The PDK used here is ASAP7 with modified .lib files: the timing, capacitance and power values were changed, while the .lef, .gds and wire RC files are unchanged. All results below are for the modified .lib, and differ from what the original PDK gives.

===== config.mk =====
export PLATFORM = asap7
export DESIGN_NAME = cdb_arbiter
export DESIGN_NICKNAME = d
export VERILOG_FILES = /design/src/rtl/cdb_arbiter.sv
export SDC_FILE = /design/constraint.sdc
export NUM_CORES = 1
export LEC_CHECK = 0
export ABC_AREA = 1
export BC_NLDM_LIB_FILES = /design/modified/asap7sc7p5t_AO_RVT_FF_nldm_211120.lib /design/modified/asap7sc7p5t_INVBUF_RVT_FF_nldm_220122.lib /design/modified/asap7sc7p5t_OA_RVT_FF_nldm_211120.lib /design/modified/asap7sc7p5t_SIMPLE_RVT_FF_nldm_211120.lib /design/modified/asap7sc7p5t_SEQ_RVT_FF_nldm_220123.lib
export BUFFER_PORTS_ARGS = -buffer_cell BUFx2_ASAP7_75t_R
export CAP_MARGIN = 10
export CORE_MARGIN = 1
export CORE_UTILIZATION = 51
export CORNER = BC
export CTS_CLUSTER_DIAMETER = 10
export DETAILED_ROUTE_END_ITERATION = 8
export GPL_ROUTABILITY_DRIVEN = 0
export PLACE_DENSITY = 0.91
export SYNTH_ARGS = -nofsm -noshare
export SYNTH_HDL_FRONTEND = slang
export SYNTH_SLANG_ARGS = --single-unit

===== constraint.sdc =====
# times in ps, capacitances in fF
create_clock -name clk -period 475 [get_ports clk]
set_input_delay 95 -clock clk [delete_from_list [all_inputs] [get_ports clk]]
set_output_delay 95 -clock clk [all_outputs]
set_load 2 [all_outputs]

===== src/rtl/cdb_arbiter.sv =====
// -----------------------------------------------------------------------------
// cdb_arbiter
// Shares the single common data bus (CDB) between NUM_FU functional-unit result
// ports. Each cycle at most one valid requester is granted (round-robin from
// rr_ptr), and the winner's result is registered onto the CDB one cycle later.
//
// Optional feature macro: CDB_ARB_FIXED_PRIO_EN
//   defined   -> requester 0 (LSU) wins whenever fu_valid[0]=1, without moving
//                rr_ptr; the other requesters share round-robin.
//   undefined -> pure round-robin over all NUM_FU requesters.
//
// Ports
//   clk          in   clock, all state on rising edge
//   rst          in   asynchronous active-low reset
//   flush        in   synchronous pipeline squash, active-high
//   fu_valid     in   [NUM_FU]            requester i holds a completed result
//   fu_data      in   [NUM_FU*DATA_W]     result data, slice i
//   fu_rd_addr   in   [NUM_FU*RD_W]       destination arch register, slice i
//   fu_rob_idx   in   [NUM_FU*ROB_IDX_W]  ROB tag, slice i
//   fu_ready     out  [NUM_FU]            onehot0 grant, combinational
//   cdb_valid    out  registered broadcast valid
//   cdb_data     out  registered broadcast data
//   cdb_rd_addr  out  registered broadcast destination register
//   cdb_rob_idx  out  registered broadcast ROB tag
//   cdb_src      out  registered index of the winning requester
// -----------------------------------------------------------------------------
module cdb_arbiter #(
    parameter int NUM_FU    = 4,
    parameter int DATA_W    = 32,
    parameter int RD_W      = 5,
    parameter int ROB_IDX_W = 5,
    localparam int SRC_W    = (NUM_FU > 1) ? $clog2(NUM_FU) : 1
) (
    input  logic                          clk,
    input  logic                          rst,
    input  logic                          flush,
    input  logic [NUM_FU-1:0]             fu_valid,
    input  logic [NUM_FU*DATA_W-1:0]      fu_data,
    input  logic [NUM_FU*RD_W-1:0]        fu_rd_addr,
    input  logic [NUM_FU*ROB_IDX_W-1:0]   fu_rob_idx,
    output logic [NUM_FU-1:0]             fu_ready,
    output logic                          cdb_valid,
    output logic [DATA_W-1:0]             cdb_data,
    output logic [RD_W-1:0]               cdb_rd_addr,
    output logic [ROB_IDX_W-1:0]          cdb_rob_idx,
    output logic [SRC_W-1:0]              cdb_src
);

    // (base + off) modulo NUM_FU; both operands are below NUM_FU, so a single
    // conditional subtraction is enough and non-power-of-two NUM_FU works.
    function automatic logic [SRC_W-1:0] wrap_add(
        input logic [SRC_W-1:0] base,
        input logic [SRC_W-1:0] off
    );
        logic [SRC_W:0] sum;
        sum = {1'b0, base} + {1'b0, off};
        if (sum >= (SRC_W+1)'(NUM_FU)) begin
            sum = sum - (SRC_W+1)'(NUM_FU);
        end else begin
            sum = sum;
        end
        return sum[SRC_W-1:0];
    endfunction

    logic [SRC_W-1:0]     rr_ptr_r;
    logic                 rr_found_s;
    logic [SRC_W-1:0]     rr_idx_s;
    logic                 prio_hit_s;
    logic                 grant_found_s;
    logic [SRC_W-1:0]     grant_idx_s;
    logic                 grant_any_s;
    logic [NUM_FU-1:0]    fu_ready_s;

    logic                 cdb_valid_r;
    logic [DATA_W-1:0]    cdb_data_r;
    logic [RD_W-1:0]      cdb_rd_addr_r;
    logic [ROB_IDX_W-1:0] cdb_rob_idx_r;
    logic [SRC_W-1:0]     cdb_src_r;

`ifdef CDB_ARB_FIXED_PRIO_EN
    // LSU on port 0 pre-empts the round-robin search whenever it is valid.
    assign prio_hit_s = fu_valid[0];
`else
    assign prio_hit_s = 1'b0;
`endif

    // Round-robin search: first valid requester at or after rr_ptr, wrapping.
    always_comb begin
        rr_found_s = 1'b0;
        rr_idx_s   = '0;
        for (int k = 0; k < NUM_FU; k++) begin
            if (!rr_found_s && fu_valid[wrap_add(rr_ptr_r, SRC_W'(k))]) begin
                rr_found_s = 1'b1;
                rr_idx_s   = wrap_add(rr_ptr_r, SRC_W'(k));
            end else begin
                rr_found_s = rr_found_s;
                rr_idx_s   = rr_idx_s;
            end
        end
    end

    // Final winner selection; flush and reset suppress any grant.
    always_comb begin
        grant_found_s = prio_hit_s | rr_found_s;
        if (prio_hit_s) begin
            grant_idx_s = '0;
        end else begin
            grant_idx_s = rr_idx_s;
        end
        grant_any_s = grant_found_s & ~flush & rst;
    end

    // Onehot0 grant vector decoded from the winner index.
    always_comb begin
        fu_ready_s = '0;
        for (int i = 0; i < NUM_FU; i++) begin
            fu_ready_s[i] = grant_any_s && (grant_idx_s == SRC_W'(i));
        end
    end

    assign fu_ready = fu_ready_s;

    // Round-robin pointer: moves past the winner, cleared by flush. Fixed-priority
    // grants to port 0 leave it where it is so the others keep their turn.
    always_ff @(posedge clk or negedge rst) begin
        if (!rst) begin
            rr_ptr_r <= '0;
        end else if (flush) begin
            rr_ptr_r <= '0;
        end else if (grant_any_s && !prio_hit_s) begin
            rr_ptr_r <= wrap_add(grant_idx_s, SRC_W'(1));
        end else begin
            rr_ptr_r <= rr_ptr_r;
        end
    end

    // CDB valid: high for exactly the cycle after a grant.
    always_ff @(posedge clk or negedge rst) begin
        if (!rst) begin
            cdb_valid_r <= 1'b0;
        end else begin
            cdb_valid_r <= grant_any_s;
        end
    end

    // CDB payload: captured only on a grant, otherwise holds its last value.
    always_ff @(posedge clk or negedge rst) begin
        if (!rst) begin
            cdb_data_r    <= '0;
            cdb_rd_addr_r <= '0;
            cdb_rob_idx_r <= '0;
            cdb_src_r     <= '0;
        end else if (grant_any_s) begin
            cdb_data_r    <= fu_data[grant_idx_s*DATA_W +: DATA_W];
            cdb_rd_addr_r <= fu_rd_addr[grant_idx_s*RD_W +: RD_W];
            cdb_rob_idx_r <= fu_rob_idx[grant_idx_s*ROB_IDX_W +: ROB_IDX_W];
            cdb_src_r     <= grant_idx_s;
        end else begin
            cdb_data_r    <= cdb_data_r;
            cdb_rd_addr_r <= cdb_rd_addr_r;
            cdb_rob_idx_r <= cdb_rob_idx_r;
            cdb_src_r     <= cdb_src_r;
        end
    end

    assign cdb_valid   = cdb_valid_r;
    assign cdb_data    = cdb_data_r;
    assign cdb_rd_addr = cdb_rd_addr_r;
    assign cdb_rob_idx = cdb_rob_idx_r;
    assign cdb_src     = cdb_src_r;

`ifndef SYNTHESIS
    cdb_arbiter_chk #(
        .NUM_FU (NUM_FU)
    ) u_chk (
        .clk      (clk),
        .rst      (rst),
        .flush    (flush),
        .fu_valid (fu_valid),
        .fu_ready (fu_ready)
    );
`endif

endmodule

// -----------------------------------------------------------------------------
// cdb_arbiter_chk
// Simulation-only protocol checker for the arbiter grant vector.
//   clk, rst, flush, fu_valid, fu_ready : observed copies of the arbiter ports
// -----------------------------------------------------------------------------
module cdb_arbiter_chk #(
    parameter int NUM_FU = 4
) (
    input logic              clk,
    input logic              rst,
    input logic              flush,
    input logic [NUM_FU-1:0] fu_valid,
    input logic [NUM_FU-1:0] fu_ready
);

    a_ready_onehot0: assert property (@(posedge clk) disable iff (!rst)
        $onehot0(fu_ready));

    a_ready_implies_valid: assert property (@(posedge clk) disable iff (!rst)
        ((fu_ready & ~fu_valid) == '0));

    a_flush_no_grant: assert property (@(posedge clk) disable iff (!rst)
        flush |-> (fu_ready == '0));

endmodule

===== asap7_excerpts/config.mk =====
# Some lines of asap7/config.mk
# The design's config.mk overrides what is set with ?=.
export DONT_USE_CELLS          = *x1p*_ASAP7* *xp*_ASAP7*
export DONT_USE_CELLS          += SDF* ICG*
export PLACE_DENSITY ?= 0.60
export MIN_ROUTING_LAYER       ?= M2
export MIN_CLK_ROUTING_LAYER   ?= M4
export MAX_ROUTING_LAYER       ?= M7

===== asap7_excerpts/tech.lef =====
# Some lines of asap7/lef/asap7_tech_1x_201209.lef
LAYER M2
  TYPE ROUTING ;
  DIRECTION HORIZONTAL ;
  WIDTH 0.018 ;
  PITCH 0.045 0.036 ;
END M2
LAYER M3
  TYPE ROUTING ;
  DIRECTION VERTICAL ;
  PITCH 0.036 ;
  WIDTH 0.018 ;
END M3
LAYER M4
  TYPE ROUTING ;
  DIRECTION HORIZONTAL ;
  PITCH 0.048 ;
  WIDTH 0.024 ;
END M4
LAYER M5
  TYPE ROUTING ;
  DIRECTION VERTICAL ;
  PITCH 0.048 ;
  WIDTH 0.024 ;
END M5
LAYER M6
  TYPE ROUTING ;
  DIRECTION HORIZONTAL ;
  PITCH 0.064 ;
  WIDTH 0.032 ;
END M6
LAYER M7
  TYPE ROUTING ;
  DIRECTION VERTICAL ;
  PITCH 0.064 ;
  WIDTH 0.032 ;
  TYPE ROUTING ;
  DIRECTION VERTICAL ;
END M7
# Some lines of asap7/lef/asap7sc7p5t_28_R_1x_220121a.lef
SITE asap7sc7p5t
  CLASS CORE ;
  SIZE 0.054 BY 0.270 ;
END asap7sc7p5t

===== asap7_excerpts/setRC.tcl =====
# Some lines of asap7/setRC.tcl
# Resistance in kohm and capacitance in fF, per um of wire. Final timing uses extracted values instead.
set_layer_rc -layer M2 -resistance 4.62311E-02 -capacitance 1.84542E-01
set_layer_rc -layer M3 -resistance 3.63251E-02 -capacitance 1.53955E-01
set_layer_rc -layer M4 -resistance 2.03083E-02 -capacitance 1.89434E-01
set_layer_rc -layer M5 -resistance 1.93005E-02 -capacitance 1.71593E-01
set_layer_rc -layer M6 -resistance 1.18619E-02 -capacitance 1.76146E-01
set_layer_rc -layer M7 -resistance 1.25311E-02 -capacitance 1.47030E-01
set_wire_rc -signal -resistance 3.23151E-02 -capacitance 1.73323E-01
set_wire_rc -clock -resistance 5.13971E-02 -capacitance 1.44549E-01

===== asap7_excerpts/modified/cells.lib =====
/* Modified .lib (not the original ASAP7 values) */
/* An excerpt, not the whole library; the values are the modified ones that the flow read. Cells:
   for some kinds of gate, the type with the most instances after synthesis of run 1. Some cells of
   the worst setup path after layout of run 1 are included. Delay tables are given for some arcs of
   that path, cut to the rows and columns near its slews and loads. Of an arc's conditions, only
   those that set its delay on the path are kept. The other tables are samples, cut to their first
   index points. All files have the units and conditions of the first. Other cells, attributes and
   tables are omitted. */
/* /design/modified/asap7sc7p5t_AO_RVT_FF_nldm_211120.lib (modified) */
library (asap7sc7p5t_AO_RVT_FF_nldm_211120) {
  delay_model : table_lookup;
  capacitive_load_unit (1,ff);
  leakage_power_unit : "1pW";
  time_unit : "1ps";
  voltage_unit : "1V";
  input_threshold_pct_fall : 50;
  input_threshold_pct_rise : 50;
  nom_voltage : 0.77;
  output_threshold_pct_fall : 50;
  output_threshold_pct_rise : 50;
  slew_lower_threshold_pct_fall : 10;
  slew_lower_threshold_pct_rise : 10;
  slew_upper_threshold_pct_fall : 90;
  slew_upper_threshold_pct_rise : 90;
  lu_table_template (delay_template_7x7_x1) {
    variable_1 : input_net_transition;
    variable_2 : total_output_net_capacitance;
  }
  power_lut_template (power_template_7x7_x1) {
    variable_1 : input_transition_time;
    variable_2 : total_output_net_capacitance;
  }
  cell (AOI21x1_ASAP7_75t_R) {
    area : 0.11664;
    leakage_power () {
      value : 147.85;
    }
    pin (Y) {
      direction : output;
      function : "(!A1 * !B) + (!A2 * !B)";
      internal_power () {
        related_pin : "B";
        when : "(!A1 * !A2)";
        rise_power (power_template_7x7_x1) {
          index_1 ("5, 10");
          index_2 ("0.36, 0.72");
          values ( \
            "0.350784, 0.355949", \
            "0.344881, 0.347746" \
          );
        }
      }
    }
    pin (A1) {
      direction : input;
      capacitance : 1.30178;
    }
    pin (A2) {
      direction : input;
      capacitance : 1.14426;
    }
    pin (B) {
      direction : input;
      capacitance : 1.3037;
    }
  }
  cell (AOI22x1_ASAP7_75t_R) {
    area : 0.1458;
    pin (Y) {
      direction : output;
      function : "(!A1 * !B1) + (!A1 * !B2) + (!A2 * !B1) + (!A2 * !B2)";
      timing () {
        related_pin : "A2";
        timing_sense : negative_unate;
        timing_type : combinational;
        when : "(A1 * !B1 * B2)";
        cell_rise (delay_template_7x7_x1) {
          index_1 ("5, 10, 20");
          index_2 ("2.88, 5.76, 11.52");
          values ( \
            "18.4271, 28.1021, 47.2935", \
            "20.2796, 30.0456, 49.2593", \
            "24.3955, 34.0385, 53.3067" \
          );
        }
      }
    }
    pin (A1) {
      direction : input;
      capacitance : 1.25886;
    }
    pin (A2) {
      direction : input;
      capacitance : 1.40171;
    }
    pin (B1) {
      direction : input;
      capacitance : 1.15835;
    }
    pin (B2) {
      direction : input;
      capacitance : 1.31099;
    }
  }
}
/* /design/modified/asap7sc7p5t_INVBUF_RVT_FF_nldm_220122.lib (modified) */
library (asap7sc7p5t_INVBUF_RVT_FF_nldm_211120) {
  lu_table_template (delay_template_7x7_x1) {
    variable_1 : input_net_transition;
    variable_2 : total_output_net_capacitance;
  }
  cell (BUFx2_ASAP7_75t_R) {
    area : 0.0729;
    leakage_power () {
      value : 152.213;
    }
    pin (Y) {
      direction : output;
      function : "A";
    }
    pin (A) {
      direction : input;
      capacitance : 0.703991;
    }
  }
  cell (BUFx6f_ASAP7_75t_R) {
    area : 0.1458;
    pin (Y) {
      direction : output;
      function : "A";
      timing () {
        related_pin : "A";
        timing_sense : positive_unate;
        timing_type : combinational;
        cell_fall (delay_template_7x7_x1) {
          index_1 ("40, 80");
          index_2 ("5.76, 11.52, 23.04");
          values ( \
            "26.4303, 29.7484, 35.5446", \
            "33.852, 37.4205, 43.4194" \
          );
        }
      }
    }
    pin (A) {
      direction : input;
      capacitance : 1.62646;
    }
  }
  cell (INVx1_ASAP7_75t_R) {
    area : 0.04374;
    leakage_power () {
      value : 48.5981;
    }
    pin (Y) {
      direction : output;
      function : "!A";
    }
    pin (A) {
      direction : input;
      capacitance : 0.560647;
    }
  }
  cell (INVx2_ASAP7_75t_R) {
    area : 0.05832;
    pin (Y) {
      direction : output;
      function : "!A";
      timing () {
        related_pin : "A";
        timing_sense : negative_unate;
        timing_type : combinational;
        cell_fall (delay_template_7x7_x1) {
          index_1 ("20, 40");
          index_2 ("1.44, 2.88, 5.76");
          values ( \
            "11.0337, 15.4577, 22.2171", \
            "13.847, 19.8256, 28.8509" \
          );
        }
      }
    }
    pin (A) {
      direction : input;
      capacitance : 1.08277;
    }
  }
}
/* /design/modified/asap7sc7p5t_OA_RVT_FF_nldm_211120.lib (modified) */
library (asap7sc7p5t_OA_RVT_FF_nldm_211120) {
  lu_table_template (delay_template_7x7_x1) {
    variable_1 : input_net_transition;
    variable_2 : total_output_net_capacitance;
  }
  power_lut_template (power_template_7x7_x1) {
    variable_1 : input_transition_time;
    variable_2 : total_output_net_capacitance;
  }
  cell (OA21x2_ASAP7_75t_R) {
    area : 0.10206;
    pin (Y) {
      direction : output;
      function : "(A1 * B) + (A2 * B)";
      timing () {
        related_pin : "A1";
        timing_sense : positive_unate;
        timing_type : combinational;
        cell_fall (delay_template_7x7_x1) {
          index_1 ("10, 20, 40");
          index_2 ("1.44, 2.88, 5.76");
          values ( \
            "23.6528, 26.9023, 32.3001", \
            "26.5337, 29.773, 35.1314", \
            "31.0875, 34.432, 39.9596" \
          );
        }
      }
    }
    pin (A1) {
      direction : input;
      capacitance : 0.686376;
    }
    pin (A2) {
      direction : input;
      capacitance : 0.719824;
    }
    pin (B) {
      direction : input;
      capacitance : 0.706316;
    }
  }
  cell (OAI21x1_ASAP7_75t_R) {
    area : 0.11664;
    leakage_power () {
      value : 217.948;
    }
    pin (Y) {
      direction : output;
      function : "(!A1 * !A2) + (!B)";
      internal_power () {
        related_pin : "B";
        when : "(!A1 * A2)";
        rise_power (power_template_7x7_x1) {
          index_1 ("5, 10, 20");
          index_2 ("0.72, 1.44");
          values ( \
            "0.573864, 0.58496", \
            "0.56057, 0.567265", \
            "0.560728, 0.56581" \
          );
        }
      }
    }
    pin (A1) {
      direction : input;
      capacitance : 1.37552;
    }
    pin (A2) {
      direction : input;
      capacitance : 1.1976;
    }
    pin (B) {
      direction : input;
      capacitance : 1.53057;
    }
  }
}
/* /design/modified/asap7sc7p5t_SIMPLE_RVT_FF_nldm_211120.lib (modified) */
library (asap7sc7p5t_SIMPLE_RVT_FF_nldm_250407) {
  lu_table_template (delay_template_7x7) {
    variable_1 : input_net_transition;
    variable_2 : total_output_net_capacitance;
  }
  cell (AND2x2_ASAP7_75t_R) {
    area : 0.08748;
    pin (Y) {
      direction : output;
      function : "(A * B)";
      timing () {
        related_pin : "A";
        timing_sense : positive_unate;
        timing_type : combinational;
        cell_fall (delay_template_7x7) {
          index_1 ("5, 10, 20, 40");
          index_2 ("2.88, 5.76, 11.52, 23.04");
          values ( \
            "23.1813, 28.3972, 37.8896, 56.2567", \
            "25.4947, 30.7168, 40.22, 58.5906", \
            "30.0194, 35.2471, 44.769, 63.1599", \
            "37.3165, 42.658, 52.2439, 70.6721" \
          );
        }
      }
    }
    pin (A) {
      direction : input;
      capacitance : 0.593803;
    }
    pin (B) {
      direction : input;
      capacitance : 0.605862;
    }
  }
  cell (AND3x1_ASAP7_75t_R) {
    area : 0.08748;
    cell_leakage_power : 77.3788;
    leakage_power () {
      value : 77.3788;
    }
    pin (Y) {
      direction : output;
      function : "(A * B * C)";
    }
    pin (A) {
      direction : input;
      capacitance : 0.685988;
    }
    pin (B) {
      direction : input;
      capacitance : 0.643069;
    }
    pin (C) {
      direction : input;
      capacitance : 0.677688;
    }
  }
  cell (NAND2x1_ASAP7_75t_R) {
    area : 0.08748;
    cell_leakage_power : 86.1669;
    leakage_power () {
      value : 86.1669;
    }
    pin (Y) {
      direction : output;
      function : "(!A) + (!B)";
    }
    pin (A) {
      direction : input;
      capacitance : 1.07898;
    }
    pin (B) {
      direction : input;
      capacitance : 1.08055;
    }
  }
  cell (NAND2x2_ASAP7_75t_R) {
    area : 0.1458;
    pin (Y) {
      direction : output;
      function : "(!A) + (!B)";
      timing () {
        related_pin : "B";
        timing_sense : negative_unate;
        timing_type : combinational;
        cell_rise (delay_template_7x7) {
          index_1 ("20, 40, 80");
          index_2 ("1.44, 2.88");
          values ( \
            "18.0014, 22.9477", \
            "23.8431, 30.2723", \
            "32.5795, 41.061" \
          );
        }
      }
    }
    pin (A) {
      direction : input;
      capacitance : 2.09909;
    }
    pin (B) {
      direction : input;
      capacitance : 2.22176;
    }
  }
  cell (NOR2x1_ASAP7_75t_R) {
    area : 0.08748;
    cell_leakage_power : 77.9839;
    leakage_power () {
      value : 77.9839;
    }
    pin (Y) {
      direction : output;
      function : "(!A * !B)";
    }
    pin (A) {
      direction : input;
      capacitance : 1.05676;
    }
    pin (B) {
      direction : input;
      capacitance : 1.07106;
    }
  }
  cell (NOR2x2_ASAP7_75t_R) {
    area : 0.1458;
    pin (Y) {
      direction : output;
      function : "(!A * !B)";
      timing () {
        related_pin : "A";
        timing_sense : negative_unate;
        timing_type : combinational;
        cell_fall (delay_template_7x7) {
          index_1 ("20, 40, 80");
          index_2 ("2.88, 5.76, 11.52");
          values ( \
            "21.2226, 27.5273, 38.7052", \
            "27.3979, 35.5783, 48.8847", \
            "35.6183, 46.3828, 63.8326" \
          );
        }
      }
    }
    pin (A) {
      direction : input;
      capacitance : 2.04506;
    }
    pin (B) {
      direction : input;
      capacitance : 2.15978;
    }
  }
  cell (OR2x2_ASAP7_75t_R) {
    area : 0.08748;
    cell_leakage_power : 173.014;
    leakage_power () {
      value : 173.014;
    }
    pin (Y) {
      direction : output;
      function : "(A) + (B)";
      timing () {
        related_pin : "A";
        timing_sense : positive_unate;
        timing_type : combinational;
        cell_fall (delay_template_7x7) {
          index_1 ("10, 20");
          index_2 ("1.44, 2.88");
          values ( \
            "23.1479, 26.3396", \
            "26.0533, 29.2462" \
          );
        }
      }
    }
    pin (A) {
      direction : input;
      capacitance : 0.585601;
    }
    pin (B) {
      direction : input;
      capacitance : 0.583483;
    }
  }
  cell (TIEHIx1_ASAP7_75t_R) {
    area : 0.04374;
    cell_leakage_power : 1.1416;
    leakage_power () {
      value : 1.1416;
    }
    pin (H) {
      direction : output;
      function : "1";
    }
  }
  cell (XNOR2x2_ASAP7_75t_R) {
    area : 0.16038;
    cell_leakage_power : 263.964;
    leakage_power () {
      value : 263.964;
    }
    pin (Y) {
      direction : output;
      function : "(A * B) + (!A * !B)";
      timing () {
        related_pin : "A";
        timing_sense : non_unate;
        timing_type : combinational;
        cell_rise (delay_template_7x7) {
          index_1 ("5, 10, 20");
          index_2 ("1.44, 2.88");
          values ( \
            "27.7853, 30.8236", \
            "29.3335, 32.3791", \
            "32.0433, 35.085" \
          );
        }
      }
    }
    pin (A) {
      direction : input;
      capacitance : 0.887437;
    }
    pin (B) {
      direction : input;
      capacitance : 0.831759;
    }
  }
}
/* /design/modified/asap7sc7p5t_SEQ_RVT_FF_nldm_220123.lib (modified) */
library (asap7sc7p5t_SEQ_RVT_FF_nldm_220123) {
  lu_table_template (delay_template_7x7) {
    variable_1 : input_net_transition;
    variable_2 : total_output_net_capacitance;
  }
  power_lut_template (passive_power_template_7x1) {
    variable_1 : input_transition_time;
  }
  cell (DFFASRHQNx1_ASAP7_75t_R) {
    area : 0.37908;
    leakage_power () {
      value : 425.196;
    }
    pin (QN) {
      direction : output;
      function : "IQN";
      timing () {
        related_pin : "CLK";
        timing_sense : non_unate;
        timing_type : rising_edge;
        cell_fall (delay_template_7x7) {
          index_1 ("10, 20, 40");
          index_2 ("5.76, 11.52, 23.04");
          values ( \
            "59.6626, 75.6639, 104.204", \
            "62.5519, 78.5504, 107.085", \
            "66.8217, 82.8299, 111.4" \
          );
        }
      }
    }
    pin (CLK) {
      direction : input;
      capacitance : 0.493089;
      internal_power () {
        when : "(!D * !RESETN * !SETN * !QN)";
        rise_power (passive_power_template_7x1) {
          index_1 ("5, 10, 20");
          values ( \
            "0.431505, 0.425261, 0.419214" \
          );
        }
      }
    }
    pin (D) {
      direction : input;
      capacitance : 0.61096;
    }
    pin (RESETN) {
      direction : input;
      capacitance : 0.786851;
    }
    pin (SETN) {
      direction : input;
      capacitance : 1.14117;
    }
    ff (IQN,IQNN) {
      clear : "!SETN";
      clocked_on : "CLK";
      next_state : "!D";
      preset : "!RESETN";
    }
  }
}

# results with the modified .lib
## Yosys cells after proc, flatten, opt, wreduce, memory -nomap -nowiden

Index checks and enable logic that the tools add are counted.
Widths: inputs -> output; s select.

- Bitwise logic cells: 3
- $mul: 1
- Shift-type cells: 3
- Magnitude comparators: 9
- Multiplexer cells: 23
- Eq/ne operators: 3
- Add/sub/neg operators: 9
- Reduce and logical (&&, ||, !) cells: 12

Operators with widths:

| cell | number |
|---|---|
| $shiftx 128x8->32 | 1 |
| $shiftx 20x6->5 | 2 |
| $mux 2 | 11 |
| $ge 3x3->1 const B | 4 |
| $lt 2x3->1 const B | 4 |
| $sub 2x1->2 const B | 5 |
| $bmux 1 s2 | 4 |
| $mux 1 | 8 |
| $logic_and 1x1->1 | 7 |
| $add 2x1->3 const B | 2 |
| $add 2x2->3 const B | 2 |
| $mul 2x3->5 const B | 1 |
| $eq 2x2->1 const B | 2 |
| $ge 2x3->1 const B | 1 |
| $logic_not 1->1 | 3 |
| $and 1x1->1 | 2 |
| $eq 2x1->1 const B | 1 |
| $logic_not 2->1 | 1 |
| $reduce_bool 2->1 | 1 |
| $not 1->1 | 1 |

- Flip-flop bits (word level): 47
- Output and inout bits: 49

## Depth between registers and ports, before layout

Gate-level depths: netlist of run 1.

- Word-level depth: 19
- Mapped depth: 12
- Gate-level depth less buffers: 10

## Worst setup path after synthesis of run 1

Ideal clock, no wire load.

- Path type: input to output
- Start: input fu_valid[1]
- End: output fu_ready[2]
- Slack: 33.3 ps
- Path buffers: 0
- Cell stages on the path: 9
- Arrival: 346.7 ps
- Data required time: 380.0 ps
- Cells stage by stage: NAND2x1 -> AOI21x1 -> NOR2x1 -> NAND2x1 -> NOR2x1 -> AOI21x1 -> NOR2x2 -> NAND2x2 -> INVx1

- Word-level cells in the longest chain between the ends: 15
- Elaborated cells between the ends (all ways): 26
- Those cells by class: eq/ne: 1; mux: 16; bitwise: 2; reduce/logical: 7

Ends and longest elaborated chain:

| item | RTL line | source |
|---|---|---|
| start, declared | 37 | `input logic [NUM_FU-1:0] fu_valid,` |
| $bmux 1 s2 | 92 | `if (!rr_found_s && fu_valid[wrap_add(rr_ptr_r, SRC_W'(k))]) begin` |
| $mux 1 (implied by the code) | 92 |  |
| $mux 1 | 92 |  |
| $logic_not 1->1 | 92 |  |
| $logic_and 1x1->1 | 92 |  |
| $mux 1 | 92 |  |
| $logic_not 1->1 | 92 |  |
| $logic_and 1x1->1 | 92 |  |
| $mux 1 | 92 |  |
| $logic_not 1->1 | 92 |  |
| $logic_and 1x1->1 | 92 |  |
| $mux 1 | 92 |  |
| $and 1x1->1 (2 in series) | 110 | `grant_any_s = grant_found_s & ~flush & rst;` |
| $logic_and 1x1->1 (*) | 117 | `fu_ready_s[i] = grant_any_s && (grant_idx_s == SRC_W'(i));` |
| end, declared | 41 | `output logic [NUM_FU-1:0] fu_ready,` |

Every way passes the cells marked *; elsewhere a longest branch is shown, timed or not. The select of a mux whose other input is x is not followed.

## Worst setup path after layout of run 1

- Start: register rr_ptr_r[0]
- End: output fu_ready[2]

- Word-level cells in the longest chain between the ends: 17
- Elaborated cells between the ends (all ways): 41
- Those cells by class: add/sub: 7; order compare: 4; eq/ne: 1; mux: 20; bitwise: 2; reduce/logical: 7

Ends and longest elaborated chain:

| item | RTL line | source |
|---|---|---|
| start, declared | 65 | `logic [SRC_W-1:0] rr_ptr_r;` |
| start signal, assigned | 131 | `rr_ptr_r <= wrap_add(grant_idx_s, SRC_W'(1));` |
| start signal, assigned | 133 | `rr_ptr_r <= rr_ptr_r;` |
| parallel branches: the longest is 16 deep, another holds $add 2x1->3 | - |  |
| $logic_and 1x1->1 (*) | 117 |  |

Mark *: on every way between the ends. The select of a mux whose other input is x is not followed.

## The excerpt's cells in the synthesized netlist of run 1

Cells by type:

| cell type | number | total area (sq um) |
|---|---|---|
| AOI21x1 | 132 | 15.396 |
| AND3x1 | 86 | 7.523 |
| NOR2x1 | 77 | 6.736 |
| INVx1 | 75 | 3.280 |
| OAI21x1 | 72 | 8.398 |
| DFFASRHQNx1 | 47 | 17.817 |
| BUFx2 | 32 | 2.333 |
| NAND2x1 | 8 | 0.700 |
| AND2x2 | 7 | 0.612 |
| BUFx6f | 4 | 0.583 |
| NAND2x2 | 3 | 0.437 |
| OR2x2 | 3 | 0.262 |
| AOI22x1 | 2 | 0.292 |
| NOR2x2 | 2 | 0.292 |
| OA21x2 | 2 | 0.204 |
| INVx2 | 2 | 0.117 |
| XNOR2x2 | 1 | 0.160 |
| TIEHIx1 | 1 | 0.044 |
| types not in the excerpt (10) | 45 | 4.491 |
| all cells | 601 | 69.678 |

## Cell delays on the worst setup path of the routed design of run 1

Extracted parasitics: loads include the wires, and delays are computed at the effective capacitance, not at the whole load.

- Path type: register to output
- Clock arrival at the launching flip-flop: 51.6 ps

Arc by arc:

| cell type | arc | edge in and out | wire delay to the input (ps) | input slew (ps) | load capacitance (fF) | arc delay (ps) | arrival at the output (ps) |
|---|---|---|---|---|---|---|---|
| DFFASRHQNx1 | CLK->QN | rise->fall | 0.0 | 23.2 | 5.80 | 62.7 | 114.3 |
| BUFx6f | A->Y | fall->fall | 1.1 | 43.4 | 6.31 | 27.1 | 142.5 |
| BUFx3 | A->Y | fall->fall | 0.7 | 12.3 | 4.41 | 20.2 | 163.4 |
| OR2x2 | A->Y | fall->fall | 0.5 | 13.3 | 2.16 | 25.5 | 189.4 |
| AOI22x1 | A2->Y | fall->rise | 0.4 | 13.3 | 3.33 | 22.9 | 212.8 |
| INVx1 | A->Y | rise->fall | 0.7 | 38.8 | 0.71 | 14.4 | 227.8 |
| OA21x2 | A1->Y | fall->fall | 0.0 | 17.9 | 1.76 | 26.6 | 254.4 |
| AND2x2 | A->Y | fall->fall | 0.1 | 12.8 | 6.47 | 33.0 | 287.6 |
| INVx3 | A->Y | fall->rise | 0.3 | 27.2 | 3.19 | 17.3 | 305.1 |
| NOR2x2 | A->Y | rise->fall | 0.3 | 20.9 | 3.47 | 22.7 | 328.1 |
| NAND2x2 | B->Y | fall->rise | 0.4 | 32.3 | 2.42 | 25.5 | 353.9 |
| INVx2 | A->Y | rise->fall | 0.3 | 28.7 | 0.96 | 10.5 | 364.8 |
| BUFx3 | A->Y | fall->fall | 0.1 | 12.7 | 2.13 | 17.9 | 382.8 |

- Arrival: 383.0 ps
- Data required time: 380.0 ps
- Slack: -3.0 ps

# results with the modified .lib
==> load_flow_metrics.sql, run 1 <==
INSERT INTO impl_metrics (metric_group, metric, value, unit) VALUES
('yosys', 'yosysTopAreaCell', 'DFFASRHQNx1_ASAP7_75t_R', ''),
('die', 'die_w', '13.7', 'um'),
('yosys', 'netlist_instances', '601', ''),
('die', 'ios', '224', ''),
('worst_setup_path', 'endpoint_kind', 'output pin', ''),
('worst_setup_path', 'r2r_slack', '31', 'ps'),
('drt', 'drc', '0', ''),
('worst_setup_path', 'crit_required', '380', 'ps'),
('drt', 'wl_m3', '866', 'um'),
('global_route', 'grt_start_max_net_pins', '64', ''),
('cells_and_area', 'post_route_cells_drive_above_1_share', '34.8', '%'),
('drt', 'top_layer_used', 'M5', ''),
('power_and_ir_drop', 'post-layout-total-power', '1950', 'uW'),
('hold_path', 'hold_path_class', 'reg2reg', ''),
('die', 'core_area', '132', 'um2'),
('die', 'num_rows', '42', ''),
('run', 'max_cap_viol_count', '0', ''),
('cells_and_area', 'layout.cell_area.non_filler', '91.7', 'um2'),
('clock_tree', 'tritoncts_clock_tree', 'built', ''),
('die', 'floorplan.initialDensity', '52.9', '%'),
('global_route', 'gr-usage-all-layers', '12.2', '%'),
('cells_and_area', 'finish.cell_count_without_fillers', '955', ''),
('drt', 'antenna_left', '0', ''),
('run_status', 'outcome', 'finished with violations', ''),
('cells_and_area', 'diodes', '0', ''),
('global_route', 'grt_pass1_wl', '3020', 'um'),
('yosys', 'synth_largest_type_area_fraction', '25.6', '%'),
('yosys', 'synth.area.top_cells', 'DFFASRHQNx1_ASAP7_75t_R (26%), AOI21x1_ASAP7_75t_R (22%), OAI21x1_ASAP7_75t_R (12%)', ''),
('yosys', 'mappedNetlistArea', '69.7', 'um2'),
('drt', 'avg_wl_per_cell', '1.98', 'um'),
('global_route', 'grt_overflow_total', '0', ''),
('placed_design', 'place_area', '88.3', 'um2'),
('yosys', 'synth_sequential_area_ratio', '25.6', '%'),
('die', 'die_area', '187', 'um2'),
('worst_setup_path', 'timing.critical_path.slowest_stage_cell', 'DFFASRHQNx1_ASAP7_75t_R', ''),
('clock_tree', 'clock_tree.buffer_depth', '2', ''),
('yosys', 'synth_async_sr_flop_share', '100', '%'),
('power_and_ir_drop', 'vdd.ir_drop.worst', '6010', 'uV'),
('clock_tree', 'cts_max_level', '2', ''),
('power_and_ir_drop', 'power.density', '21300', 'mW/mm2'),
('worst_setup_path', 'critPathKind', 'reg2out', ''),
('timing', 'min_period', '478', 'ps'),
('timing', 'finalWorstSetupSlack', '-2.97', 'ps'),
('clock_tree', 'postCtsHoldBufs', '0', ''),
('timing', 'slew_headroom', '33.0', '%'),
('timing', 'timing_worst_slew_pin_value', '215', 'ps'),
('yosys', 'post-synth-top-count-cell', 'AOI21x1_ASAP7_75t_R', ''),
('cells_and_area', 'fin_nets', '1045', ''),
('yosys', 'ys_dominant_reg_cell', 'DFFASRHQNx1_ASAP7_75t_R', ''),
('worst_setup_path', 'setup.worst_path.start_class', 'flop', ''),
('worst_setup_path', 'timing.critical_path.from', 'rr_ptr_r[0]$_DFFE_PN0P_', ''),
('cells_and_area', 'final_core_util', '69.6', '%'),
('placed_design', 'number_of_placed_instances_taps_included', '925', ''),
('die', 'chipHeight', '13.7', 'um'),
('placed_design', 'port_buffers', '223', ''),
('run_status', 'failing_checks', 'setup timing', ''),
('timing', 'finalCritPeriodShare', '101', '%'),
('clock_tree', 'ctsRootBufferMaster', 'BUFx4_ASAP7_75t_R', ''),
('placed_design', 'dpl.hpwl', '1410', 'um'),
('worst_setup_path', 'cp_cell_sequence', 'BUFx6f, BUFx3, OR2x2, AOI22x1, INVx1, OA21x2, AND2x2, INVx3, NOR2x2, NAND2x2, INVx2, BUFx3', ''),
('cells_and_area', 'nFillCells', '744', ''),
('drt', 'drt_first_pass_iters', '4', ''),
('worst_setup_path', 'crit_fanout', '7', ''),
('clock_tree', 'cts.clk_slew.worst_paths', '23', 'ps'),
('timing', 'setup_viol_count_final', '1', ''),
('worst_setup_path', 'path_common_cell', 'BUFx3_ASAP7_75t_R', ''),
('drt', 'vias', '6597', ''),
('hold_path', 'min-delay-start', 'cdb_src[0]$_DFFE_PN0P_', ''),
('yosys', 'synth.ff_latch_count', '47', ''),
('drt', 'm2_routed_wirelength_after_detailed_routing', '615', 'um'),
('timing', 'fmax', '2090', 'MHz');
==> layout make-up <==
| type | instances | area, um2 | share of cell area (%) |
|---|---|---|---|
| Multi-Input combinational cell | 422 | 44.0 | 47.9 |
| Sequential cell | 47 | 17.8 | 19.4 |
| Clock inverter | 3 | 0.160 | 0.175 |
| Tap cell | 84 | 2.45 | 2.67 |
| Timing Repair Buffer | 268 | 21.2 | 23.1 |
| Clock buffer | 5 | 0.510 | 0.557 |
| Inverter | 79 | 3.57 | 3.90 |
| Tie cell | 47 | 2.06 | 2.24 |
==> critical path: cells and delay by family (launching register included) <==
kind / cells / cell delay, ps
DFF: 1 / 63
and+or+nand+nor: 4 / 107
AOI/OAI and AO/OA: 2 / 50
buffers and inverters: 6 / 107
==> state kept, by name, summed over array words and instances, names as in the netlist <==
signal       cells
cdb_data        32
cdb_rd_addr      5
cdb_rob_idx      5
cdb_src          2
rr_ptr_r         2
cdb_valid        1
==> per-layer routing <==
| metal | GRT usage, % | vias up |
|---|---|---|
| M4 | 3.35 | 150 |
| M2 | 27.4 | 3363 |
| M7 | 0 | - |
| M3 | 22.6 | 600 |
| M6 | 0 | 0 |
| M1 | - | 2484 |
| M5 | 6.81 | 0 |
==> per-stage QoR <==
| step | worst slack, ps | hold slack, ps |
|---|---|---|
| 2_1_floorplan | 33.3 | 42.0 |
| 3_3_place_gp | 19.9 | 46.3 |
| 3_5_place_dp | 14.2 | 43.9 |
| 4_1_cts | -4.24 | 44.8 |
| 5_1_grt | -15.6 | 46.4 |
| 6_report | -2.97 | 44.9 |
==> cell families after synthesis <==
group,Yosys count,synth area share (%)
flip-flops,47,25.6
other,1,0.0628
buffers and inverters,131,11.6
AND/OR/NAND/NOR,188,24.3
AO/OA/AOI/OAI,232,38.0
XOR/XNOR,2,0.460
==> power breakdown <==
part | leakage, uW | switching [uW] | internal [uW]
Clock | 0.000787 | 47.7 | 26.1
Combinational | 0.0727 | 908 | 606
Sequential | 0.0123 | 36.3 | 327
Total | 0.0858 | 992 | 959
==> what timing repair did <==
action | 4_1_cts | 5_1_grt
resized for setup | 11 | 7
pin swaps | 13 | 9
endpoints found under the setup margin | 4 | 4
setup buffers | 13 | 6
cloned | 2 | 1
==> worst paths after layout <==
check | to | cells past startpoint
min | cdb_src[0]$_DFFE_PN0P_ | 1
min reg2reg | cdb_src[0]$_DFFE_PN0P_ | 1
max | fu_ready[2] | 12
min in group asynchronous | cdb_data[25]$_DFFE_PN0P_ | 2
max in group asynchronous | cdb_data[0]$_DFFE_PN0P_ | 2
max reg2reg | cdb_data[29]$_DFFE_PN0P_ | 13
==> cells in the final DEF, fill, tap and decap left out, types with 6 or more instances in the layout <==
cell	netlist	routed
BUFx3_ASAP7_75t_R	13	37
AOI21x1_ASAP7_75t_R	132	132
NAND2x1_ASAP7_75t_R	8	8
AND2x2_ASAP7_75t_R	7	6
TIEHIx1_ASAP7_75t_R	1	47
OAI21x1_ASAP7_75t_R	72	72
INVx1_ASAP7_75t_R	75	75
BUFx2_ASAP7_75t_R	32	219
BUFx4_ASAP7_75t_R	0	6
AND3x1_ASAP7_75t_R	86	86
DFFASRHQNx1_ASAP7_75t_R	47	47
AO21x1_ASAP7_75t_R	23	23
BUFx6f_ASAP7_75t_R	4	8
NOR2x1_ASAP7_75t_R	77	74
Power figures use the tool's default switching activity.
==> inputs of run 2 (changes only) <==
- CORE_UTILIZATION: 51 -> 40
- PLACE_DENSITY: 0.91 -> 0.76
# results with the modified .lib
==> load_flow_metrics.sql, run 2 (synthesis results as in run 1) <==
INSERT INTO impl_metrics (metric_group, metric, value, unit) VALUES
('run_status', 'outcome', 'finished with violations', ''),
('run_status', 'failing_checks', 'setup timing', ''),
('clock_tree', 'clock_tree.buffer_depth', '2', ''),
('cells_and_area', 'multi_input_area', '44.0', 'um2'),
('worst_setup_path', 'kind_of_cell_with_the_highest_combined_delay_on_the_critical_path', 'buffers and inverters', ''),
('timing', 'timing.final.max_slew_violations', '0', ''),
('cells_and_area', 'fin_nets', '1040', ''),
('power_and_ir_drop', 'power.density', '21400', 'mW/mm2'),
('drt', 'wl', '1960', 'um'),
('worst_setup_path', 'crit_required', '380', 'ps'),
('run', 'max_cap_viol_count', '0', ''),
('global_route', 'grt_start_max_net_pins', '64', ''),
('hold_path', 'min-delay-start', 'cdb_src[0]$_DFFE_PN0P_', ''),
('clock_tree', 'cts_num_sinks', '47', ''),
('cells_and_area', 'largest_register_ff_count', '32', ''),
('clock_tree', 'tritoncts.num_buffers', '5', ''),
('timing', 'grt_setup_unrepaired', 'true', ''),
('clock_tree', 'cts.clk_slew.worst_paths', '25', 'ps'),
('drt', 'viasPerCell', '6.75', ''),
('worst_setup_path', 'launch_point_of_the_worst_reg_to_reg_path', 'rr_ptr_r[0]$_DFFE_PN0P_', ''),
('drt', 'detailedRoute.firstIterationViolations', '125', ''),
('timing', 'final.setup_skew', '3.83', 'ps'),
('timing', 'slew_headroom', '42.5', '%'),
('die', 'die_area', '231', 'um2'),
('drt', 'vias', '6496', ''),
('clock_tree', 'postCtsHoldBufs', '0', ''),
('timing', 'min_period', '476', 'ps'),
('clock_tree', 'ctsRootBufferMaster', 'BUFx4_ASAP7_75t_R', ''),
('cells_and_area', 'diodes', '0', ''),
('cells_and_area', 'post_route_cells_drive_above_1_share', '34.6', '%'),
('global_route', 'grt_overflow_total', '0', ''),
('timing', 'finalWorstSetupSlack', '-1.11', 'ps'),
('clock_tree', 'tritoncts_clock_tree', 'built', ''),
('power_and_ir_drop', 'p_leak', '0.0846', 'uW'),
('worst_setup_path', 'critPathKind', 'reg2out', ''),
('cells_and_area', 'nFillCells', '978', ''),
('die', 'core_area', '170', 'um2'),
('worst_setup_path', 'worstPathBufferInverterCount', '4', ''),
('die', 'floorplan.initialDensity', '41.0', '%'),
('worst_setup_path', 'timing.critical_path.slowest_stage_cell', 'DFFASRHQNx1_ASAP7_75t_R', ''),
('global_route', 'grt_pass1_vias', '6249', ''),
('hold_path', 'hold_path_class', 'reg2reg', ''),
('worst_setup_path', 'crit_fanout', '31', ''),
('drt', 'drt_first_pass_iters', '4', ''),
('timing', 'fmax', '2100', 'MHz'),
('drt', 'avg_wl_per_cell', '2.04', 'um'),
('timing', 'finalCritPeriodShare', '100', '%'),
('power_and_ir_drop', 'vdd.ir_drop.worst', '6950', 'uV'),
('timing', 'setup_viol_count_final', '2', ''),
('die', 'num_rows', '48', ''),
('cells_and_area', 'final_core_util', '53.9', '%'),
('worst_setup_path', 'endpoint_kind', 'output pin', ''),
('die', 'die_w', '15.2', 'um'),
('placed_design', 'dpl.hpwl', '1420', 'um'),
('die', 'ios', '224', ''),
('worst_setup_path', 'arrival', '381', 'ps'),
('placed_design', 'detailedPlace.worstSlack', '4.58', 'ps'),
('cells_and_area', 'layout.cell_area.non_filler', '91.6', 'um2'),
('placed_design', 'place_area', '88.3', 'um2'),
('cells_and_area', 'seq_area', '17.8', 'um2'),
('cells_and_area', 'mostFrequentLayoutCell', 'BUFx2_ASAP7_75t_R', ''),
('global_route', 'gr-usage-all-layers', '10.4', '%'),
('global_route', 'grt_pass1_wl', '3090', 'um'),
('cells_and_area', 'flow.area_growth_from_synthesis', '31.5', '%'),
('timing', 'fin_setup_tns', '-1.21', 'ps'),
('cells_and_area', 'final_cell_mix', 'BUFx2_ASAP7_75t_R (220), AOI21x1_ASAP7_75t_R (132), AND3x1_ASAP7_75t_R (86)', ''),
('power_and_ir_drop', 'post-layout-total-power', '1960', 'uW'),
('drt', 'drc', '0', ''),
('die', 'chipHeight', '15.2', 'um'),
('worst_setup_path', 'cp_cell_sequence', 'BUFx3, NAND2x1, AOI22x1, INVx1, OA21x2, AND2x2, BUFx6f, AND4x1, BUFx2', ''),
('worst_setup_path', 'timing.critical_path.slowest_cell_delay', '65', 'ps'),
('timing', 'timing_worst_slew_pin_value', '184', 'ps'),
('worst_setup_path', 'setup.worst_path.start_class', 'flop', ''),
('clock_tree', 'clock_latency', '54', 'ps'),
('clock_tree', 'cts_max_level', '2', ''),
('drt', 'antenna_left', '0', ''),
('placed_design', 'port_buffers', '223', ''),
('timing', 'report.final.hold_viol_count', '0', ''),
('worst_setup_path', 'timing.critical_path.from', 'rr_ptr_r[0]$_DFFE_PN0P_', '');
==> run 2: cell types whose count changed in the layout (fill, tap and decap cells not counted) <==
cell | previous run | this run
INVx2_ASAP7_75t_R | 4 | 2
BUFx8_ASAP7_75t_R | 1 | 0
BUFx3_ASAP7_75t_R | 37 | 33
NAND2x1_ASAP7_75t_R | 8 | 7
INVx4_ASAP7_75t_R | 0 | 2
INVx1_ASAP7_75t_R | 75 | 74
BUFx2_ASAP7_75t_R | 219 | 220
NAND2x2_ASAP7_75t_R | 3 | 4
BUFx10_ASAP7_75t_R | 1 | 0
BUFx6f_ASAP7_75t_R | 8 | 9
==> run 2: per-layer routing <==
| layer | GRT usage [%] | vias to the layer above | routed length [um] |
|---|---|---|---|
| M4 | 3.44 | 151 | 236 |
| M3 | 19.4 | 486 | 873 |
| M2 | 23.3 | 3385 | 679 |
| M6 | 0 | 0 | 0 |
| M1 | - | 2474 | - |
| M7 | 0 | - | 0 |
| M5 | 5.18 | 0 | 169 |
==> run 2: cell type report <==
type | count | area share [%]
tie | 47 | 2.24
inverter | 79 | 3.92
clock buffer | 6 | 0.907
sequential | 47 | 19.4
timing repair buffer | 263 | 22.2
clock inverter | 2 | 0.175
tap | 96 | 3.06
multi-input combinational | 422 | 48.1
==> run 2: through the flow <==
step,instances,hold slack [ps]
3_5_place_dp,933,43.6
2_1_floorplan,647,42.0
6_report,962,43.8
3_3_place_gp,933,46.2
5_1_grt,962,44.9
4_1_cts,962,44.0
==> run 2: worst paths after layout <==
check | to | slack [ps] | cells past startpoint
worst min-delay path | cdb_src[0]$_DFFE_PN0P_ | 44 | 1
worst max-delay path | fu_ready[0] | -1 | 9
min in group asynchronous | cdb_rd_addr[3]$_DFFE_PN0P_ | 81 | 2
worst min register to register | cdb_src[0]$_DFFE_PN0P_ | 44 | 1
worst max register to register | cdb_data[24]$_DFFE_PN0P_ | 39 | 13
max in group asynchronous | cdb_rd_addr[1]$_DFFE_PN0P_ | 358 | 2
==> run 2: repair_timing <==
action | CTS | global route
pin swaps | 12 | 6
resized for setup | 13 | 2
setup buffers | 18 | 1
gates cloned | 3 | 0
setup endpoints to repair | 4 | 4
==> run 2: power breakdown <==
group / switching, uW / internal [uW] / total [uW]
logic: 908 / 588 / 1500
registers: 35.3 / 327 / 362
clock network: 53.5 / 44.8 / 98.3
total: 997 / 960 / 1960
==> inputs of run 3 (changes only) <==
- CAP_MARGIN: 10 -> 20
- PLACE_DENSITY: 0.76 -> 0.7
# results with the modified .lib
==> load_flow_metrics.sql, run 3 (synthesis results as in run 1) <==
INSERT INTO impl_metrics (metric_group, metric, value, unit) VALUES
('power_and_ir_drop', 'p_leak', '0.0856', 'uW'),
('run_status', 'outcome', 'finished with violations', ''),
('clock_tree', 'ctsRootBufferMaster', 'BUFx4_ASAP7_75t_R', ''),
('worst_setup_path', 'path_common_cell', 'BUFx3_ASAP7_75t_R', ''),
('die', 'ios', '224', ''),
('worst_setup_path', 'cp_cell_sequence', 'BUFx3, XOR2x2, OAI21x1, NAND2x2, BUFx3, AOI21x1, AOI21x1, NOR2x2, NAND2x2, INVx2, BUFx3', ''),
('worst_setup_path', 'timing.critical_path.slowest_cell_delay', '62', 'ps'),
('die', 'chipHeight', '15.2', 'um'),
('global_route', 'grt_pass1_wl', '3030', 'um'),
('clock_tree', 'cts_num_sinks', '47', ''),
('cells_and_area', 'fin_nets', '1047', ''),
('worst_setup_path', 'endpoint_kind', 'output pin', ''),
('power_and_ir_drop', 'seqPwrFrac', '18.4', '%'),
('run', 'max_cap_viol_count', '0', ''),
('hold_path', 'hold_path_cells', '1', ''),
('hold_path', 'min-delay-start', 'cdb_src[0]$_DFFE_PN0P_', ''),
('worst_setup_path', 'worst_r2r_path_depth', '12', ''),
('clock_tree', 'tritoncts_clock_tree', 'built', ''),
('worst_setup_path', 'launch_point_of_the_worst_reg_to_reg_path', 'rr_ptr_r[0]$_DFFE_PN0P_', ''),
('power_and_ir_drop', 'power.share.switching', '50.4', '%'),
('worst_setup_path', 'critPathKind', 'reg2out', ''),
('drt', 'detailedRoute.firstIterationViolations', '75', ''),
('worst_setup_path', 'setup.worst_path.start_class', 'flop', ''),
('power_and_ir_drop', 'switchingPower', '990', 'uW'),
('power_and_ir_drop', 'comb_power_share', '77.7', '%'),
('hold_path', 'hold_path_class', 'reg2reg', ''),
('power_and_ir_drop', 'vdd.ir_drop.worst', '5030', 'uV'),
('worst_setup_path', 'r2r_slack', '5', 'ps'),
('drt', 'drt_first_pass_iters', '4', ''),
('power_and_ir_drop', 'power.internal', '973', 'uW'),
('cells_and_area', 'post_route_cells_drive_above_1_share', '34.9', '%'),
('drt', 'avg_wl_per_cell', '2.00', 'um'),
('worst_setup_path', 'reg2reg_to', 'cdb_data[18]$_DFFE_PN0P_', ''),
('clock_tree', 'clock_latency', '53', 'ps'),
('cells_and_area', 'final_core_util', '54.1', '%'),
('global_route', 'gr-usage-all-layers', '10.2', '%'),
('cells_and_area', 'flow.area_growth_from_synthesis', '32.1', '%'),
('die', 'floorplan.initialDensity', '41.0', '%'),
('clock_tree', 'cts_max_level', '2', ''),
('drt', 'wl', '1940', 'um'),
('hold_path', 'min_delay_worst_endpoint', 'cdb_src[0]$_DFFE_PN0P_', ''),
('timing', 'final.setup_skew', '3.60', 'ps'),
('clock_tree', 'cts.clk_slew.worst_paths', '23', 'ps'),
('cells_and_area', 'largest_register_ff_count', '32', ''),
('power_and_ir_drop', 'power.density', '21300', 'mW/mm2'),
('drt', 'antenna_left', '0', ''),
('cells_and_area', 'finish.cell_count_without_fillers', '969', ''),
('timing', 'slew_headroom', '-2.05', '%'),
('placed_design', 'port_buffers', '223', ''),
('cells_and_area', 'final_cell_mix', 'BUFx2_ASAP7_75t_R (221), AOI21x1_ASAP7_75t_R (132), AND3x1_ASAP7_75t_R (86)', ''),
('timing', 'fmax', '2110', 'MHz'),
('timing', 'grt_setup_unrepaired', 'true', ''),
('cells_and_area', 'diodes', '0', ''),
('cells_and_area', 'mostFrequentLayoutCell', 'BUFx2_ASAP7_75t_R', ''),
('worst_setup_path', 'kind_of_cell_with_the_highest_combined_delay_on_the_critical_path', 'simple AND/OR/NAND/NOR gates', ''),
('drt', 'drc', '0', ''),
('clock_tree', 'tritoncts.num_buffers', '5', ''),
('die', 'num_rows', '48', ''),
('worst_setup_path', 'worstPathBufferInverterCount', '4', ''),
('timing', 'timing.final.max_slew_violations', '13', ''),
('global_route', 'grt_overflow_total', '0', ''),
('clock_tree', 'postCtsHoldBufs', '0', ''),
('run_status', 'failing_checks', 'slew limit', ''),
('timing', 'setup_viol_count_final', '0', ''),
('placed_design', 'dpl.hpwl', '1440', 'um'),
('timing', 'timing_worst_slew_pin_value', '327', 'ps'),
('worst_setup_path', 'timing.critical_path.slowest_stage_cell', 'DFFASRHQNx1_ASAP7_75t_R', ''),
('power_and_ir_drop', 'post-layout-total-power', '1960', 'uW'),
('drt', 'viasPerCell', '6.64', ''),
('timing', 'report.final.hold_viol_count', '0', ''),
('die', 'core_area', '170', 'um2'),
('timing', 'min_period', '475', 'ps'),
('power_and_ir_drop', 'pwr-share-clk', '3.8', '%'),
('die', 'die_area', '231', 'um2'),
('worst_setup_path', 'arrival', '380', 'ps'),
('global_route', 'grt_pass1_vias', '6136', ''),
('clock_tree', 'clock_tree.buffer_depth', '2', ''),
('worst_setup_path', 'crit_required', '380', 'ps'),
('placed_design', 'number_of_placed_instances_taps_included', '939', ''),
('timing', 'finalCritPeriodShare', '99.9', '%'),
('global_route', 'grt_start_max_net_pins', '64', ''),
('drt', 'vias', '6430', ''),
('die', 'die_w', '15.2', 'um'),
('worst_setup_path', 'crit_fanout', '4', '');
## run 3: cell count changes in the layout (fill, tap and decap cells not counted)
cell | previous run | this run
BUFx3_ASAP7_75t_R | 33 | 37
INVx2_ASAP7_75t_R | 2 | 4
INVx4_ASAP7_75t_R | 2 | 0
AND2x2_ASAP7_75t_R | 6 | 5
AND2x4_ASAP7_75t_R | 1 | 2
BUFx10_ASAP7_75t_R | 0 | 1
BUFx16f_ASAP7_75t_R | 1 | 0
BUFx2_ASAP7_75t_R | 220 | 221
BUFx6f_ASAP7_75t_R | 9 | 10
INVx1_ASAP7_75t_R | 74 | 75
NAND2x1_ASAP7_75t_R | 7 | 8
NAND2x2_ASAP7_75t_R | 4 | 3
## run 3: cell type report
class / count / area (um2)
Timing Repair Buffer: 270 / 21.1
Tap cell: 96 / 2.80
Fill cell: 980 / 78.0
Inverter: 79 / 3.57
Sequential cell: 47 / 17.8
Clock buffer: 5 / 0.510
Clock inverter: 3 / 0.160
Multi-Input combinational cell: 422 / 44.0
Tie cell: 47 / 2.06
## run 3: timing repair
| action | in CTS | in global routing |
|---|---|---|
| pin swaps | 10 | 9 |
| resized for setup | 8 | 5 |
| hold endpoints to repair | 0 | 0 |
| cloned | 1 | 1 |
| endpoints found under the setup margin | 4 | 4 |
| setup buffers | 13 | 7 |
## run 3: how the worst max path moves through the flow
stage,startpoint,endpoint,cells after the start
floorplan,fu_valid[1],fu_ready[2],9
global placement,fu_valid[2],fu_ready[3],11
detailed placement,fu_valid[2],fu_ready[3],11
CTS,rr_ptr_r[0]$_DFFE_PN0P_,fu_ready[2],11
global route,rr_ptr_r[0]$_DFFE_PN0P_,fu_ready[2],12
finish,rr_ptr_r[0]$_DFFE_PN0P_,fu_ready[2],11
## run 3: through the flow
step / worst slack, ps / instance area, um2 / hold WS (ps) / TNS, ps
after floorplan: 33.3 / 71.7 / 42.0 / 0
after global placement: 14.3 / 88.9 / 48.0 / 0
after detailed placement: 10.9 / 88.9 / 47.2 / 0
after CTS: -3.81 / 91.2 / 47.5 / -3.81
after global routing: -14.9 / 92.0 / 50.3 / -20.4
final: 0.247 / 92.0 / 49.7 / 0
## run 3: worst register-to-register path, delay by kind of cell, from the launching register on
| family | cells | stage delay [ps] |
|---|---|---|
| AOI/OAI and AO/OA | 4 | 197 |
| buffers and inverters | 4 | 103 |
| DFF | 1 | 62 |
| and+or+nand+nor | 4 | 92 |
## run 3: metal layers
layer | share of wire, % | up-vias | global-route usage, % | wire length (um)
M7 | 0 | - | 0 | 0
M6 | 0 | 0 | 0 | 0
M5 | 8.9 | 2 | 5.52 | 173
M4 | 12 | 150 | 3.18 | 223
M3 | 44 | 441 | 18.8 | 849
M2 | 36 | 3349 | 22.8 | 688
M1 | - | 2488 | - | -
## run 3: power by group through the flow
stage | clock network (uW) | registers (uW) | logic [uW]
floorplan | 0 | 364 | 1230
global placement | 0 | 369 | 1420
detailed placement | 0 | 370 | 1420
CTS | 77.7 | 362 | 1480
global route | 81.1 | 367 | 1590
finish | 75.3 | 362 | 1530
